<file path="src/rtl/picobello_pkg.sv">
// Shared constants, flush FSM states and default AXI4+ATOP channel types for the
// picobello transaction throttle.
package picobello_pkg;

  localparam int unsigned DefaultMaxReads      = 8;
  localparam int unsigned DefaultMaxWrites     = 8;
  localparam int unsigned DefaultTimeoutCycles = 1024;

  typedef enum logic [1:0] {
    IDLE    = 2'd0,
    DRAIN   = 2'd1,
    FLUSHED = 2'd2
  } flush_state_e;

  typedef struct packed {
    logic [3:0]  id;
    logic [31:0] addr;
    logic [7:0]  len;
    logic [2:0]  size;
    logic [1:0]  burst;
    logic [5:0]  atop;
  } pb_aw_chan_t;

  typedef struct packed {
    logic [63:0] data;
    logic [7:0]  strb;
    logic        last;
  } pb_w_chan_t;

  typedef struct packed {
    logic [3:0] id;
    logic [1:0] resp;
  } pb_b_chan_t;

  typedef struct packed {
    logic [3:0]  id;
    logic [31:0] addr;
    logic [7:0]  len;
    logic [2:0]  size;
    logic [1:0]  burst;
  } pb_ar_chan_t;

  typedef struct packed {
    logic [3:0]  id;
    logic [63:0] data;
    logic [1:0]  resp;
    logic        last;
  } pb_r_chan_t;

  typedef struct packed {
    pb_aw_chan_t aw;
    logic        aw_valid;
    pb_w_chan_t  w;
    logic        w_valid;
    logic        b_ready;
    pb_ar_chan_t ar;
    logic        ar_valid;
    logic        r_ready;
  } pb_axi_req_t;

  typedef struct packed {
    logic       aw_ready;
    logic       ar_ready;
    logic       w_ready;
    logic       b_valid;
    pb_b_chan_t b;
    logic       r_valid;
    pb_r_chan_t r;
  } pb_axi_rsp_t;

endpackage

</file>
<file path="src/rtl/picobello_updown_cnt.sv">
// Saturating up/down counter: adds inc_i (0..2), subtracts dec_i, clamps to [0, MaxVal].
// clr_i has priority over counting.
module picobello_updown_cnt #(
  parameter int unsigned MaxVal = 8,
  parameter int unsigned Width  = $clog2(MaxVal + 1)
) (
  input  logic             clk_i,
  input  logic             rst_ni,
  input  logic             clr_i,
  input  logic [1:0]       inc_i,
  input  logic             dec_i,
  output logic [Width-1:0] cnt_o
);

  localparam int unsigned SumW = Width + 2;

  logic [Width-1:0] cnt_q, cnt_d;
  logic [SumW-1:0]  sum;

  always_comb begin
    sum = {2'b00, cnt_q} + {{Width{1'b0}}, inc_i};
    if (dec_i && (sum != '0)) begin
      sum = sum - SumW'(1);
    end
    if (clr_i) begin
      cnt_d = '0;
    end else if (sum > SumW'(MaxVal)) begin
      cnt_d = Width'(MaxVal);
    end else begin
      cnt_d = sum[Width-1:0];
    end
  end

  always_ff @(posedge clk_i or negedge rst_ni) begin
    if (!rst_ni) begin
      cnt_q <= '0;
    end else begin
      cnt_q <= cnt_d;
    end
  end

  assign cnt_o = cnt_q;

  // A lone decrement at zero means a completion arrived for nothing outstanding.
  underflow_a: assert property (@(posedge clk_i) disable iff (!rst_ni)
    !(dec_i && (inc_i == 2'd0) && (cnt_q == '0)));

endmodule

</file>
<file path="src/rtl/picobello_axi_txn_throttle.sv">
// AXI4 outstanding-transaction throttle with flush/quiesce handshake; only AW/AR valid/ready are gated.
// Optional stuck-transaction watchdog enabled by defining PICOBELLO_TXN_THROTTLE_TIMEOUT_EN.
module picobello_axi_txn_throttle
  import picobello_pkg::*;
#(
  parameter int unsigned MaxReads      = DefaultMaxReads,
  parameter int unsigned MaxWrites     = DefaultMaxWrites,
`ifdef PICOBELLO_TXN_THROTTLE_TIMEOUT_EN
  parameter int unsigned TimeoutCycles = DefaultTimeoutCycles,
`endif
  parameter type         axi_req_t     = picobello_pkg::pb_axi_req_t,
  parameter type         axi_rsp_t     = picobello_pkg::pb_axi_rsp_t
) (
  input  logic                             clk_i,
  input  logic                             rst_ni,
  input  logic                             flush_i,
  output logic                             flushed_o,
  output logic                             busy_o,
  output logic [$clog2(MaxReads+1)-1:0]    rd_cnt_o,
  output logic [$clog2(MaxWrites+1)-1:0]   wr_cnt_o,
`ifdef PICOBELLO_TXN_THROTTLE_TIMEOUT_EN
  output logic                             timeout_o,
`endif
  input  axi_req_t                         slv_req_i,
  output axi_rsp_t                         slv_rsp_o,
  output axi_req_t                         mst_req_o,
  input  axi_rsp_t                         mst_rsp_i
);

  // States: IDLE = traffic admitted | DRAIN = AW/AR blocked, waiting for zero | FLUSHED = quiesced
  localparam int unsigned RdW = $clog2(MaxReads + 1);
  localparam int unsigned WrW = $clog2(MaxWrites + 1);

  flush_state_e state_q, state_d;

  logic       ar_stall, aw_stall;
  logic       ar_hs, aw_hs, r_last_hs, b_hs;
  logic       aw_reads;
  logic [1:0] rd_inc;
  logic       rd_drained, wr_drained;

  // Stalls use only registered state and aw.atop, so ready never depends on valid.
  always_comb begin
    ar_stall = (rd_cnt_o == RdW'(MaxReads)) || (state_q != IDLE);
    aw_stall = (wr_cnt_o == WrW'(MaxWrites)) || (state_q != IDLE) ||
               (slv_req_i.aw.atop[5] && (rd_cnt_o == RdW'(MaxReads)));
  end

  always_comb begin
    mst_req_o          = slv_req_i;
    mst_req_o.aw_valid = slv_req_i.aw_valid & ~aw_stall;
    mst_req_o.ar_valid = slv_req_i.ar_valid & ~ar_stall;
    slv_rsp_o          = mst_rsp_i;
    slv_rsp_o.aw_ready = mst_rsp_i.aw_ready & ~aw_stall;
    slv_rsp_o.ar_ready = mst_rsp_i.ar_ready & ~ar_stall;
  end

  assign ar_hs     = mst_req_o.ar_valid & mst_rsp_i.ar_ready;
  assign aw_hs     = mst_req_o.aw_valid & mst_rsp_i.aw_ready;
  assign r_last_hs = mst_rsp_i.r_valid & slv_req_i.r_ready & mst_rsp_i.r.last;
  assign b_hs      = mst_rsp_i.b_valid & slv_req_i.b_ready;
  assign aw_reads  = aw_hs & slv_req_i.aw.atop[5];
  assign rd_inc    = 2'(ar_hs) + 2'(aw_reads);

  picobello_updown_cnt #(
    .MaxVal ( MaxReads )
  ) u_rd_cnt (
    .clk_i  ( clk_i     ),
    .rst_ni ( rst_ni    ),
    .clr_i  ( 1'b0      ),
    .inc_i  ( rd_inc    ),
    .dec_i  ( r_last_hs ),
    .cnt_o  ( rd_cnt_o  )
  );

  picobello_updown_cnt #(
    .MaxVal ( MaxWrites )
  ) u_wr_cnt (
    .clk_i  ( clk_i         ),
    .rst_ni ( rst_ni        ),
    .clr_i  ( 1'b0          ),
    .inc_i  ( {1'b0, aw_hs} ),
    .dec_i  ( b_hs          ),
    .cnt_o  ( wr_cnt_o      )
  );

  // Outside IDLE nothing can increment, so "zero after this cycle" is zero or a final decrement.
  assign rd_drained = (rd_cnt_o == '0) || ((rd_cnt_o == RdW'(1)) && r_last_hs);
  assign wr_drained = (wr_cnt_o == '0) || ((wr_cnt_o == WrW'(1)) && b_hs);

  always_comb begin
    state_d = state_q;
    unique case (state_q)
      IDLE: begin
        if (flush_i) state_d = DRAIN;
      end
      DRAIN: begin
        if (!flush_i) begin
          state_d = IDLE;
        end else if (rd_drained && wr_drained) begin
          state_d = FLUSHED;
        end
      end
      FLUSHED: begin
        if (!flush_i) state_d = IDLE;
      end
      default: state_d = IDLE;
    endcase
  end

  always_ff @(posedge clk_i or negedge rst_ni) begin
    if (!rst_ni) begin
      state_q <= IDLE;
    end else begin
      state_q <= state_d;
    end
  end

  assign flushed_o = (state_q == FLUSHED);
  assign busy_o    = (rd_cnt_o != '0) || (wr_cnt_o != '0);

`ifdef PICOBELLO_TXN_THROTTLE_TIMEOUT_EN
  localparam int unsigned TmoW = $clog2(TimeoutCycles + 1);

  logic [TmoW-1:0] tmo_cnt;
  logic            tmo_clr;
  logic            timeout_q;

  // Any completion proves forward progress and restarts the watchdog.
  assign tmo_clr = ~busy_o | r_last_hs | b_hs;

  picobello_updown_cnt #(
    .MaxVal ( TimeoutCycles )
  ) u_tmo_cnt (
    .clk_i  ( clk_i   ),
    .rst_ni ( rst_ni  ),
    .clr_i  ( tmo_clr ),
    .inc_i  ( 2'd1    ),
    .dec_i  ( 1'b0    ),
    .cnt_o  ( tmo_cnt )
  );

  always_ff @(posedge clk_i or negedge rst_ni) begin
    if (!rst_ni) begin
      timeout_q <= 1'b0;
    end else begin
      timeout_q <= timeout_q | (tmo_cnt == TmoW'(TimeoutCycles));
    end
  end

  assign timeout_o = timeout_q;
`endif

endmodule

</file>
<file path="config.mk">
export PLATFORM = asap7
export DESIGN_NAME = picobello_axi_txn_throttle
export DESIGN_NICKNAME = d
export VERILOG_FILES = /design/src/rtl/picobello_pkg.sv /design/src/rtl/picobello_updown_cnt.sv /design/src/rtl/picobello_axi_txn_throttle.sv
export SDC_FILE = /design/constraint.sdc
export NUM_CORES = 1
export LEC_CHECK = 0
export BUFFER_PORTS_ARGS = -buffer_cell BUFx2_ASAP7_75t_R
export CORE_AREA = 1 1 17.7 17.9
export CORNER = WC
export CTS_CLUSTER_SIZE = 28
export DETAILED_ROUTE_END_ITERATION = 7
export DIE_AREA = 0 0 18.7 18.9
export PLACE_DENSITY = 0.45
export SYNTH_ARGS = -nofsm -noshare
export SYNTH_HDL_FRONTEND = slang
export SYNTH_HIERARCHICAL = 1
export SYNTH_MINIMUM_KEEP_SIZE = 0
export SYNTH_SLANG_ARGS = --single-unit
</file>
<file path="constraint.sdc">
# times in ps, capacitances in fF
create_clock -name clk_i -period 735 [get_ports clk_i]
set_clock_uncertainty 10 [all_clocks]
set_input_delay 73.5 -clock clk_i [delete_from_list [all_inputs] [get_ports clk_i]]
set_output_delay 73.5 -clock clk_i [all_outputs]
set_load 1 [all_outputs]
</file>
# After elaboration in Yosys (flattened, before gate mapping)
# Cells that the tools add are included.
[word_totals]
mem_bits_ro = 0
n_memories = 0
output_inout_bits = 274
ramBits = 0
in_bits = 267
register_bits = 10
wordCells = 61
latchBits = 0
[op_classes]
shifts = 0
bitwise = 12
n_addsub = 5
n_eq_ne = 9
order_cmp = 2
n_mux = 9
mul = 0
div = 0
reduce_logical = 21
[ops]
columns = ["cell", "n"]
rows = [
  ["6-bit by 4-bit greater-than comparator with 1-bit output, second input constant", 2],
  ["6-bit two-way mux", 2],
  ["6-bit nonzero test", 2],
  ["6-bit by 1-bit subtractor with 6-bit output, second input constant", 2],
  ["1-bit AND", 10],
  ["4-bit by 1-bit equality test with 1-bit output, second input constant", 2],
  ["4-bit equality test, second input constant", 2],
  ["4-bit logical NOT", 2],
  ["2-bit two-way mux", 4],
  ["4-bit two-way mux", 2],
  ["4-bit nonzero test", 2],
  ["1-bit logical AND", 6],
  ["1-bit logical OR", 6],
  ["2-bit case mux with 3 select lines", 1],
  ["4-bit by 1-bit adder with 5-bit output", 1],
  ["4-bit by 2-bit adder with 5-bit output", 1],
  ["2-bit inequality test, second input constant", 2],
  ["3-bit inequality test, second input constant", 1],
  ["3-bit AND reduction", 1],
  ["1-bit by 1-bit adder with 2-bit output", 1],
  ["2-bit by 1-bit equality test with 1-bit output, second input constant", 1],
  ["2-bit equality test, second input constant", 1],
  ["2-bit logical NOT", 1],
  ["1-bit inverter", 2],
  ["2-bit nonzero test", 1],
]

# Longest topological paths before layout
# Gate-level depths: netlist of the first run.
[depth]
ltp_word = 14
depth_mapped = 12
ltp_nobuf = 11

# By module
# Netlist of the first run, hierarchy kept.
[modules_own_cells]
columns = ["mod", "cells_per_inst", "instances", "seq_area_each_um2", "area_each_um2"]
rows = [
  ["picobello_axi_txn_throttle", 296, 1, 0.758, 23.066],
  ["picobello_updown_cnt at u_wr_cnt", 43, 1, 1.516, 5.715],
  ["picobello_updown_cnt at u_rd_cnt", 36, 1, 1.516, 4.753],
]

# Worst setup path after synthesis of the first run
# No wires, ideal clock.
[synth_timing]
kind = "register to register"
startpoint = "reg u_wr_cnt.cnt_q[2], in the netlist u_wr_cnt/cnt_o[2]"
endpoint = "reg u_wr_cnt.cnt_q[2], in the netlist u_wr_cnt/cnt_o[2]"
path_buffers = 0
path_slack_ps = 12.5
setup_ps = 34.0
path_stages_with_launch = 12
synth_period_minus_slack_ps = 722.5
required_ps = 691.0
t_arrival_ps = 678.6
cell_sequence = "DFFASRHQNx1 -> INVx1 -> OR2x2 -> OA31x2 -> OA21x2 -> AND3x1 -> NAND2x1 -> FAx1 -> INVx1 -> AND5x2 -> OA31x2 -> OA22x2"
[synth_via]
elab_chain_len = 12
word_cells_on_any_way = 13
classes_between = "add/sub (2); order compare (1); eq/ne (1); mux (2); bitwise (3); reduce/logical (4)"
[synth_lines]
columns = ["item", "line_no", "source"]
rows = [
  ["start, declared", "picobello_updown_cnt.sv:17", "logic [Width-1:0] cnt_q, cnt_d;"],
  ["start signal, assigned", "picobello_updown_cnt.sv:38", "cnt_q <= cnt_d;"],
  ["4-bit equality test (*)", "picobello_axi_txn_throttle.sv:45", "aw_stall = (wr_cnt_o == WrW'(MaxWrites)) || (state_q != IDLE) ||"],
  ["1-bit logical OR (*) (2 in series)", "picobello_axi_txn_throttle.sv:45", ""],
  ["1-bit inverter (*)", "picobello_axi_txn_throttle.sv:51", "mst_req_o.aw_valid = slv_req_i.aw_valid & ~aw_stall;"],
  ["1-bit AND (*)", "picobello_axi_txn_throttle.sv:51", ""],
  ["1-bit AND (*)", "picobello_axi_txn_throttle.sv:59", "assign aw_hs = mst_req_o.aw_valid & mst_rsp_i.aw_ready;"],
  ["via aw_hs", "picobello_axi_txn_throttle.sv:37", "logic ar_hs, aw_hs, r_last_hs, b_hs;"],
  ["4-bit by 1-bit adder with 5-bit output (*)", "picobello_updown_cnt.sv:21", "sum = {2'b00, cnt_q} + {{Width{1'b0}}, inc_i};"],
  ["parallel branches: the longest is 2 deep, another holds 6-bit by 1-bit subtractor with 6-bit output", "-", ""],
  ["6-bit two-way mux (*)", "picobello_updown_cnt.sv:22", "if (dec_i && (sum != '0)) begin"],
  ["6-bit by 4-bit greater-than comparator with 1-bit output", "picobello_updown_cnt.sv:27", "end else if (sum > SumW'(MaxVal)) begin"],
  ["4-bit two-way mux (*)", "picobello_updown_cnt.sv:27", ""],
  ["via u_wr_cnt.cnt_d[2]", "picobello_updown_cnt.sv:17", ""],
]
# Mark *: on every way through the listed nets, which the timed path passes.
# A chain may end at the register's enable or synchronous reset.

# Worst setup path after layout of the first run
[layout_timing]
startpoint = "reg u_rd_cnt.cnt_q[3], in the netlist u_rd_cnt/cnt_o[3]"
endpoint = "reg u_wr_cnt.cnt_q[1], in the netlist u_wr_cnt/cnt_o[1]"
[layout_via]
elab_chain_len = 12
word_cells_on_any_way = 13
classes_between = "add/sub (2); order compare (1); eq/ne (1); mux (2); bitwise (3); reduce/logical (4)"
[layout_lines]
columns = ["item", "line_no", "source"]
rows = [
  ["start, declared", "picobello_updown_cnt.sv:17", ""],
  ["start signal, assigned", "picobello_updown_cnt.sv:38", ""],
  ["4-bit equality test (*)", "picobello_axi_txn_throttle.sv:46", "(slv_req_i.aw.atop[5] && (rd_cnt_o == RdW'(MaxReads)));"],
  ["1-bit logical AND (*)", "picobello_axi_txn_throttle.sv:46", ""],
  ["1-bit logical OR (*)", "picobello_axi_txn_throttle.sv:45", ""],
  ["1-bit inverter (*)", "picobello_axi_txn_throttle.sv:51", ""],
  ["1-bit AND (*)", "picobello_axi_txn_throttle.sv:51", ""],
  ["1-bit AND (*)", "picobello_axi_txn_throttle.sv:59", ""],
  ["via aw_hs", "picobello_axi_txn_throttle.sv:37", ""],
  ["4-bit by 1-bit adder with 5-bit output (*)", "picobello_updown_cnt.sv:21", ""],
  ["parallel branches: the longest is 2 deep, another holds 6-bit by 1-bit subtractor with 6-bit output", "-", ""],
  ["6-bit two-way mux (*)", "picobello_updown_cnt.sv:22", ""],
  ["6-bit by 4-bit greater-than comparator with 1-bit output", "picobello_updown_cnt.sv:27", ""],
  ["4-bit two-way mux (*)", "picobello_updown_cnt.sv:27", ""],
  ["via u_wr_cnt.cnt_d[1]", "picobello_updown_cnt.sv:17", ""],
]
# Marked as above.

==> impl_metrics.toml, run 1 <==
[clocking]
clkLatencyLatePin_ps = 67
cts_max_path_buffers = 2
cts_buffers = 3
post-cts-setup-buffers = 0
cts-resized-gates = 0
ctsRootBufferMaster = "BUFx4"
clock-sinks = 10
clk_pin_slew_ps = 22
cts_tree = "built"
hold_buffers = 1
htree_levels = 1

[global_routing]
grt_pass1_wl_um = 1163
grt_pass1_vias = 1644
grt_max_degree = 11
grt_usage_pct = 2.941
grt-ovfl-total = 0

[sta]
slew_headroom_pct = 69.62
finalHoldViolCount = 0
fin_crit_sh_pct = 91.64
rsz0062_at_grt = "no"
finalSetupViolCount = 0
max_freq_mhz = 1485
worstMarginPinSlew_ps = 97.20
setup_tns_ps = 0
fin_crit_ps = 673.5
maxSlewViolCount = 0

[place]
dp_cells = 285
gp_congestion = 0.4822
post-dp-hpwl_um = 806.7
place_area_um2 = 21.11
portBuffers = 32

[power]
p_comb_share_pct = 71.8
p_switching_uw = 44.70
p_clk_share_pct = 9.1
pwr_density_cell_nw_per_um2 = 5037
ir_drop_uv = 2005
p_int_uw = 63.34
seqPwrFrac_pct = 19.1
power.share.switching_pct = 41.30
p_leak_nw = 199.2
p_total_uw = 108.2

[synthesis]
seq_area_frac_synth_pct = 11.30
ys_types = 37
synthAdderAreaFrac_pct = 1.217
synth-seq-cells = 10
async_flop_share_pct = 100.0
post_synth_inst_count = 375
netlist_area_um2 = 33.53
synth-xor-area-share_pct = 3.478
ys.flop_type = "DFFASRHQNx1"
synthSimpleGateAreaFrac_pct = 13.43
synth_comb_area_leader = "buffers and inverters"
synth_compound_area_share_pct = 9.304
yosys_warnings = 34
postSynthAreaPerCell_um2 = 0.08942

[setup_path]
crit_required_ps = 764
cp_common_cell = "INVx1"
crit_slowest_cell = "DFFASRHQNx1"
cp-end-kind = "register"
reg2regPathDepth = 11
slowest_delay_ps = 103
worstPathCellList = "INVx1 -> INVx1 -> OR4x1 -> OA21x2 -> AND3x1 -> NAND2x1 -> FAx1 -> INVx1 -> AND5x2 -> OA31x2 -> OA22x2"
worstSetupStartpointType = "register"
r2r-start = "u_rd_cnt/cnt_o[3]$_DFF_PN0_"
reg2reg_slack_ps = 61
critPathMaxFanout = 5
r2r-end = "u_wr_cnt/cnt_o[1]$_DFF_PN0_"
crit_type = "reg -> reg"
arrival_ps = 702

[floorplanning]
dieArea_um2 = 353.4
ios = 541
core_area_um2 = 278.4
initial_core_util_pct = 12.04
die_y_um = 18.90
rows = 62
die_x_um = 18.70

[routing]
postRouteWirelength_um = 956
wire_per_inst_um = 3.308
drc = 0
vias = 1775
ant_nets = 0
dr.pass1.iters = 2
via_per_inst = 6.142
drt_iter0_drc = 14

[min_path]
min_path_type = "in -> async"

[final_layout]
finalNonFillerCells = 289
drive_above_1_share_pct = 47.88
area_growth_pct = -35.91
fin_nets = 436
diodes = 0
fin_area_um2 = 21.49
fin_util_pct = 7.719

[run]
drv_cap = 0

[outcome]
status = "finished clean"
## cell usage after synthesis (3+ instances only)
| library cell | instances | area [um^2] |
|---|---|---|
| BUFx2 | 260 | 18.95 |
| INVx1 | 27 | 1.181 |
| DFFASRHQNx1 | 10 | 3.791 |
| AND3x1 | 7 | 0.6124 |
| OA21x2 | 7 | 0.7144 |
| AND2x2 | 6 | 0.5249 |
| OA211x2 | 6 | 0.6998 |
| OR3x1 | 4 | 0.3499 |
| NAND2x1 | 3 | 0.2624 |
| OA22x2 | 3 | 0.4374 |
| OA31x2 | 3 | 0.6561 |
| TIEHIx1 | 3 | 0.1312 |
## metal layers
| layer | share of wire, % | GRT usage [%] | vias up | wire [um] |
|---|---|---|---|---|
| M7 | 2.5 | 0.6944 | - | 24 |
| M6 | 6.8 | 2.325 | 8 | 65 |
| M5 | 29 | 4.979 | 124 | 278 |
| M4 | 23 | 2.995 | 425 | 220 |
| M3 | 23 | 3.067 | 132 | 222 |
| M2 | 15 | 2.712 | 618 | 145 |
| M1 | - | - | 468 | - |
## worst max-delay path by stage
stage / cells after the start / to / from / slack (ps)
after detailed placement: 11 / u_wr_cnt/cnt_o[1]$_DFF_PN0_ / u_rd_cnt/cnt_o[3]$_DFF_PN0_ / 66
after global placement: 11 / u_wr_cnt/cnt_o[2]$_DFF_PN0_ / u_rd_cnt/cnt_o[3]$_DFF_PN0_ / 64
after floorplan: 11 / u_wr_cnt/cnt_o[2]$_DFF_PN0_ / u_wr_cnt/cnt_o[2]$_DFF_PN0_ / 12
final: 11 / u_wr_cnt/cnt_o[1]$_DFF_PN0_ / u_rd_cnt/cnt_o[3]$_DFF_PN0_ / 61
after global routing: 11 / u_wr_cnt/cnt_o[0]$_DFF_PN0_ / u_rd_cnt/cnt_o[3]$_DFF_PN0_ / 39
after CTS: 11 / u_wr_cnt/cnt_o[1]$_DFF_PN0_ / u_rd_cnt/cnt_o[3]$_DFF_PN0_ / 61
## power groups by stage
stage	Sequential, mW	Clock (mW)	Combinational (mW)
after floorplan	0.0211	0	0.0813
after detailed placement	0.0210	0	0.0790
after global routing	0.0210	0.0106	0.0826
after CTS	0.0207	0.0101	0.0796
final	0.0206	0.00985	0.0777
after global placement	0.0210	0	0.0800
## cell families after synthesis
logic type                 count (synthesis)
buffers and inverters                    289
and+or+nand+nor                           40
AOI/OAI and AO/OA                         23
DFF                                       10
xor gates and xnor gates                   7
other                                      4
adders and majority gates                  2
## cell type report
cell class | instances | area, um^2
Clock buffer | 3 | 0.3062
Fill cell | 1038 | 256.9
Multi-Input combinational cell | 72 | 9.200
Timing Repair Buffer | 37 | 2.697
Tie cell | 16 | 0.6998
Tap cell | 124 | 3.616
Inverter | 27 | 1.181
Sequential cell | 10 | 3.791
## cell usage in the layout (no fill, tap or decap)
cell         count
AND2x2           6
AND2x4           1
AND2x6           1
AND3x1           7
AND4x1           1
AND4x2           2
AND5x1           2
AND5x2           2
AO221x1          1
AO31x2           1
AO32x1           1
AOI21x1          1
BUFx2           37
BUFx4            3
DFFASRHQNx1     10
FAx1             2
INVx1           27
NAND2x1          3
NAND3x1          1
NOR2x1           2
NOR3x1           2
OA211x2          6
OA21x2           7
OA22x2           3
OA31x2           3
OR2x2            2
OR3x1            4
OR4x1            2
OR5x1            1
OR5x2            1
TIEHIx1         10
TIELOx1          6
XNOR2x1          1
XNOR2x2          2
XOR2x1           2
XOR2x2           2
## registers in the layout, indices dropped and copies added (netlist names)
signal / count
state_q: 2
u_rd_cnt/cnt_o: 4
u_wr_cnt/cnt_o: 4
## worst max-delay path: cells and delay by family (launching register included)
| kind | cells | cell delay, ps |
|---|---|---|
| and+or+nand+nor | 4 | 215 |
| AOI/OAI and AO/OA | 3 | 129 |
| DFF | 1 | 103 |
| buffers and inverters | 3 | 102 |
| adders and majority gates | 1 | 83 |
## through the flow
stage	hold WS, ps	setup slack [ps]
final	19.13	61.46
after global placement	74.65	63.67
after global routing	20.93	38.54
after CTS	19.89	61.03
after floorplan	35.25	12.47
after detailed placement	75.41	66.19
(Power assumes the default switching activity.)
==> run 2: changes to the inputs <==
- CELL_PAD_IN_SITES_DETAIL_PLACEMENT: default -> 2
- CELL_PAD_IN_SITES_GLOBAL_PLACEMENT: default -> 2
- CORE_AREA: 1 1 17.7 17.9 -> default
- CORE_MARGIN: default -> 0.75
- CORE_UTILIZATION: default -> 10
- CTS_CLUSTER_DIAMETER: default -> 10
- DIE_AREA: 0 0 18.7 18.9 -> default
- PLACE_DENSITY: 0.45 -> 0.83
==> impl_metrics.toml, run 2 (same netlist as run 1, synthesis figures left out) <==
[sta]
finalHoldViolCount = 0
fin_crit_sh_pct = 92.94
slew_headroom_pct = 67.86
whs_ps = 22.03
worstMarginPinSlew_ps = 102.9
finalSetupViolCount = 0
setup_tns_ps = 0
maxSlewViolCount = 0
max_freq_mhz = 1464
rsz0062_at_grt = "no"
fin_crit_ps = 683.1

[clocking]
clkLatencyLatePin_ps = 66
ctsRootBufferMaster = "BUFx4"
clk_pin_slew_ps = 21
cts_max_path_buffers = 2
post-cts-setup-buffers = 0
hold_buffers = 1
cts-resized-gates = 0
htree_levels = 1
cts_buffers = 3
cts_tree = "built"
clock-sinks = 10

[final_layout]
fill_cells = 1268
drive_above_1_share_pct = 47.88
diodes = 0
area_growth_pct = -35.04
final_cell_mix = "BUFx2 (37), INVx1 (27), DFFASRHQNx1 (10), TIEHIx1 (10)"
mostFrequentLayoutCell = "BUFx2"
fin_nets = 436

[global_routing]
grt_max_degree = 11
grt-ovfl-total = 0
grt_pass1_vias = 1811
grt_pass1_wl_um = 1281
grt_usage_pct = 2.974

[setup_path]
r2r-end = "u_wr_cnt/cnt_o[2]$_DFF_PN0_"
worstSetupStartpointType = "register"
slowest_delay_ps = 104
cp_common_cell = "INVx1"
critPathMaxFanout = 5
reg2reg_slack_ps = 52
crit_type = "reg -> reg"
cp_top_family = "simple AND/OR/NAND/NOR gates"
worstPathCellList = "INVx1 -> INVx1 -> OR4x1 -> OA21x2 -> AND3x1 -> NAND2x1 -> FAx1 -> INVx1 -> AND5x2 -> OA31x2 -> OA22x2"
crit_buf_inv = 3
cp-end-kind = "register"
arrival_ps = 711
reg2regPathDepth = 11
r2r-start = "u_rd_cnt/cnt_o[3]$_DFF_PN0_"
crit_slowest_cell = "DFFASRHQNx1"
crit_required_ps = 763

[floorplanning]
rows = 67
die_x_um = 19.81
core_area_um2 = 331.2
dieArea_um2 = 392.5
ios = 541
initial_core_util_pct = 10.13
die_y_um = 19.81

[routing]
wl_m2_um = 173
drt_iter0_drc = 12
wire_per_inst_um = 3.488
wl_m3_um = 238
vias = 1775
route.m4.wl_um = 200
drc = 0
postRouteWirelength_um = 1043
via_per_inst = 5.936
ant_nets = 0
dr.pass1.iters = 3

[run]
drv_cap = 0

[place]
portBuffers = 32
gp_congestion = 0.5015
post-dp-hpwl_um = 891.1

[min_path]
min_path_type = "in -> async"

[power]
ir_drop_uv = 798.7
p_leak_nw = 199.2
pwr_density_cell_nw_per_um2 = 5043

[outcome]
status = "finished clean"
==> run 2: how the worst max path moves through the flow <==
stage / start / to / slack, ps / cells past startpoint
global route: u_rd_cnt/cnt_o[3]$_DFF_PN0_ / u_wr_cnt/cnt_o[2]$_DFF_PN0_ / 25 / 11
floorplan: u_wr_cnt/cnt_o[2]$_DFF_PN0_ / u_wr_cnt/cnt_o[2]$_DFF_PN0_ / 12 / 11
finish: u_rd_cnt/cnt_o[3]$_DFF_PN0_ / u_wr_cnt/cnt_o[2]$_DFF_PN0_ / 52 / 11
global placement: u_rd_cnt/cnt_o[3]$_DFF_PN0_ / u_wr_cnt/cnt_o[0]$_DFF_PN0_ / 72 / 11
detailed placement: u_rd_cnt/cnt_o[3]$_DFF_PN0_ / u_wr_cnt/cnt_o[2]$_DFF_PN0_ / 54 / 11
CTS: u_rd_cnt/cnt_o[3]$_DFF_PN0_ / u_wr_cnt/cnt_o[2]$_DFF_PN0_ / 51 / 11
==> run 2: area by class of cell <==
type,instances,area [um^2],share of cell area [%]
Multi-Input combinational cell,72,9.200,42.24
Tap cell,134,3.907,17.94
Sequential cell,10,3.791,17.40
Timing Repair Buffer,37,2.697,12.38
Inverter,27,1.181,5.422
Tie cell,16,0.6998,3.213
Clock buffer,3,0.3062,1.406
==> run 2: worst reg2reg max path, stage by stage (launching register included) <==
cell,delay (ps)
DFFASRHQNx1,104
INVx1,38
INVx1,19
OR4x1,72
OA21x2,51
AND3x1,42
NAND2x1,34
FAx1,87
INVx1,48
AND5x2,71
OA31x2,45
OA22x2,34
==> run 2: per-layer routing <==
metal / up-vias / share of wire [%] / GRT usage (%)
M2: 667 / 17 / 2.928
M1: 468 / - / -
M3: 130 / 23 / 3.088
M6: 10 / 11 / 3.556
M5: 166 / 28 / 4.385
M4: 334 / 19 / 2.721
M7: - / 2.6 / 0.7359
==> run 2: power breakdown <==
| part | internal, mW | total, mW | leakage, nW | switching, mW |
|---|---|---|---|---|
| registers | 0.0163 | 0.0207 | 19.8 | 0.00445 |
| clock network | 0.00571 | 0.00950 | 4.95 | 0.00378 |
| logic | 0.0414 | 0.0796 | 175 | 0.0381 |
| total | 0.0634 | 0.110 | 199 | 0.0463 |
==> run 2: per-stage QoR <==
| step | cell area (um^2) | cells | worst slack (ps) | util [%] | total power, mW |
|---|---|---|---|---|---|
| after floorplan | 34.06 | 387 | 12.47 | - | 0.1024 |
| after global placement | 21.40 | 295 | 72.09 | 6.463 | 0.1009 |
| after detailed placement | 21.40 | 295 | 53.55 | 6.463 | 0.1020 |
| after CTS | 21.78 | 299 | 51.29 | 6.578 | 0.1119 |
| after global routing | 21.78 | 299 | 24.74 | 6.578 | 0.1169 |
| final | 21.78 | 299 | 51.90 | 6.578 | 0.1099 |
==> run 3: changes to the inputs <==
- CORE_UTILIZATION: 10 -> 11
- PLACE_DENSITY: 0.83 -> 0.87
- clock period: 735 -> 838 ps (I/O delays scaled with it)
==> impl_metrics.toml, run 3 (same netlist as run 1, synthesis figures left out) <==
[outcome]
status = "finished clean"

[power]
seqPwrFrac_pct = 20.1
p_total_uw = 94.18
p_comb_share_pct = 70.8
power.share.switching_pct = 42.48
pwr_density_cell_nw_per_um2 = 4433
p_int_uw = 53.98
ir_drop_uv = 749.3
p_clk_share_pct = 9.1
p_switching_uw = 40.00
p_leak_nw = 193.0

[sta]
fin_crit_ps = 795.1
finalSetupViolCount = 0
setup_tns_ps = 0
fin_crit_sh_pct = 94.89
maxSlewViolCount = 0
worstMarginPinSlew_ps = 197.7
rsz0062_at_grt = "no"
finalHoldViolCount = 0
max_freq_mhz = 1258
slew_headroom_pct = 38.21
fin_ws_ps = 42.86

[place]
portBuffers = 32
gp_congestion = 0.5010
preCtsSetupSlack_ps = 42.51
post-dp-hpwl_um = 875.1

[setup_path]
arrival_ps = 827
slowest_delay_ps = 164
crit_required_ps = 869
reg2reg_slack_ps = 43
crit_type = "reg -> reg"
worstPathCellList = "INVx1 -> OR2x2 -> OA31x2 -> OA21x2 -> AND3x1 -> NAND2x1 -> FAx1 -> INVx1 -> AND5x2 -> OA31x2 -> OA22x2"
cp_top_family = "simple AND/OR/NAND/NOR gates"
critPathMaxFanout = 6
cp-end-kind = "register"
worstSetupStartpointType = "register"
crit_slowest_cell = "FAx1"
crit_buf_inv = 2

[clocking]
hold_buffers = 0
clk_pin_slew_ps = 21
clock-sinks = 10
cts_tree = "built"
cts-resized-gates = 0
htree_levels = 1
ctsRootBufferMaster = "BUFx4"
cts_max_path_buffers = 2
post-cts-setup-buffers = 0
clkLatencyLatePin_ps = 68
cts_buffers = 3

[final_layout]
drive_above_1_share_pct = 46.25
fill_cells = 1161
diodes = 0
final_cell_mix = "BUFx2 (32), INVx1 (27), DFFASRHQNx1 (10), TIEHIx1 (10)"
fin_nets = 431
area_growth_pct = -36.65
mostFrequentLayoutCell = "BUFx2"

[global_routing]
grt_usage_pct = 3.246
grt-ovfl-total = 0
grt_max_degree = 11
grt_pass1_wl_um = 1301
grt_pass1_vias = 1914

[floorplanning]
initial_core_util_pct = 11.13
die_x_um = 18.96
dieArea_um2 = 359.5
die_y_um = 18.96
rows = 64
ios = 541
core_area_um2 = 301.4

[routing]
wire_per_inst_um = 3.597
via_per_inst = 6.274
drc = 0
postRouteWirelength_um = 1036
drt_iter0_drc = 30
dr.pass1.iters = 2
ant_nets = 0
vias = 1807

[run]
drv_cap = 0

[min_path]
min_path_type = "in -> async"
-- run 3: path summary, 6_finish.rpt --
kind | end | start | cells past startpoint
setup / recovery | u_wr_cnt/cnt_o[1]$_DFF_PN0_ | u_wr_cnt/cnt_o[2]$_DFF_PN0_ | 11
hold / removal | u_rd_cnt/cnt_o[3]$_DFF_PN0_ | rst_ni | 1
setup reg to reg | u_wr_cnt/cnt_o[1]$_DFF_PN0_ | u_wr_cnt/cnt_o[2]$_DFF_PN0_ | 11
hold reg to reg | u_rd_cnt/cnt_o[3]$_DFF_PN0_ | u_rd_cnt/cnt_o[3]$_DFF_PN0_ | 2
max in group asynchronous | u_wr_cnt/cnt_o[0]$_DFF_PN0_ | rst_ni | 1
min in group clk_i | state_q[1]$_DFFE_PN0P_ | flush_i | 2
-- run 3: power by group through the flow --
stage	combinational [mW]	sequential, mW	clock, mW
floorplan	0.0713	0.0185	0
global placement	0.0674	0.0189	0
detailed placement	0.0679	0.0192	0
CTS	0.0681	0.0190	0.00872
global route	0.0711	0.0193	0.00911
finish	0.0666	0.0190	0.00858
-- run 3: layout make-up --
type	instances	area [um^2]	share of cell area (%)
multi-input combinational	72	9.200	43.31
sequential	10	3.791	17.84
tap	128	3.732	17.57
timing repair buffer	32	2.333	10.98
inverter	27	1.181	5.559
tie	16	0.6998	3.294
clock buffer	3	0.3062	1.441
-- run 3: stage by stage --
| stage | area, um^2 | std cells | hold slack [ps] | util (%) |
|---|---|---|---|---|
| finish | 21.24 | 288 | 7.535 | 7.048 |
| global route | 21.24 | 288 | 7.455 | 7.048 |
| CTS | 21.24 | 288 | 6.918 | 7.048 |
| detailed placement | 20.94 | 285 | 85.27 | 6.947 |
| global placement | 20.94 | 285 | 85.33 | 6.947 |
| floorplan | 34.06 | 387 | 45.55 | - |
-- run 3: per-layer routing --
metal  track usage (%)  up-vias  wire length, um
M4               3.181      385              218
M3               3.070      128              216
M6               2.867       16               80
M2               3.673      655              206
M5               4.779      164              271
M7               1.203        -               43
M1                   -      459                -
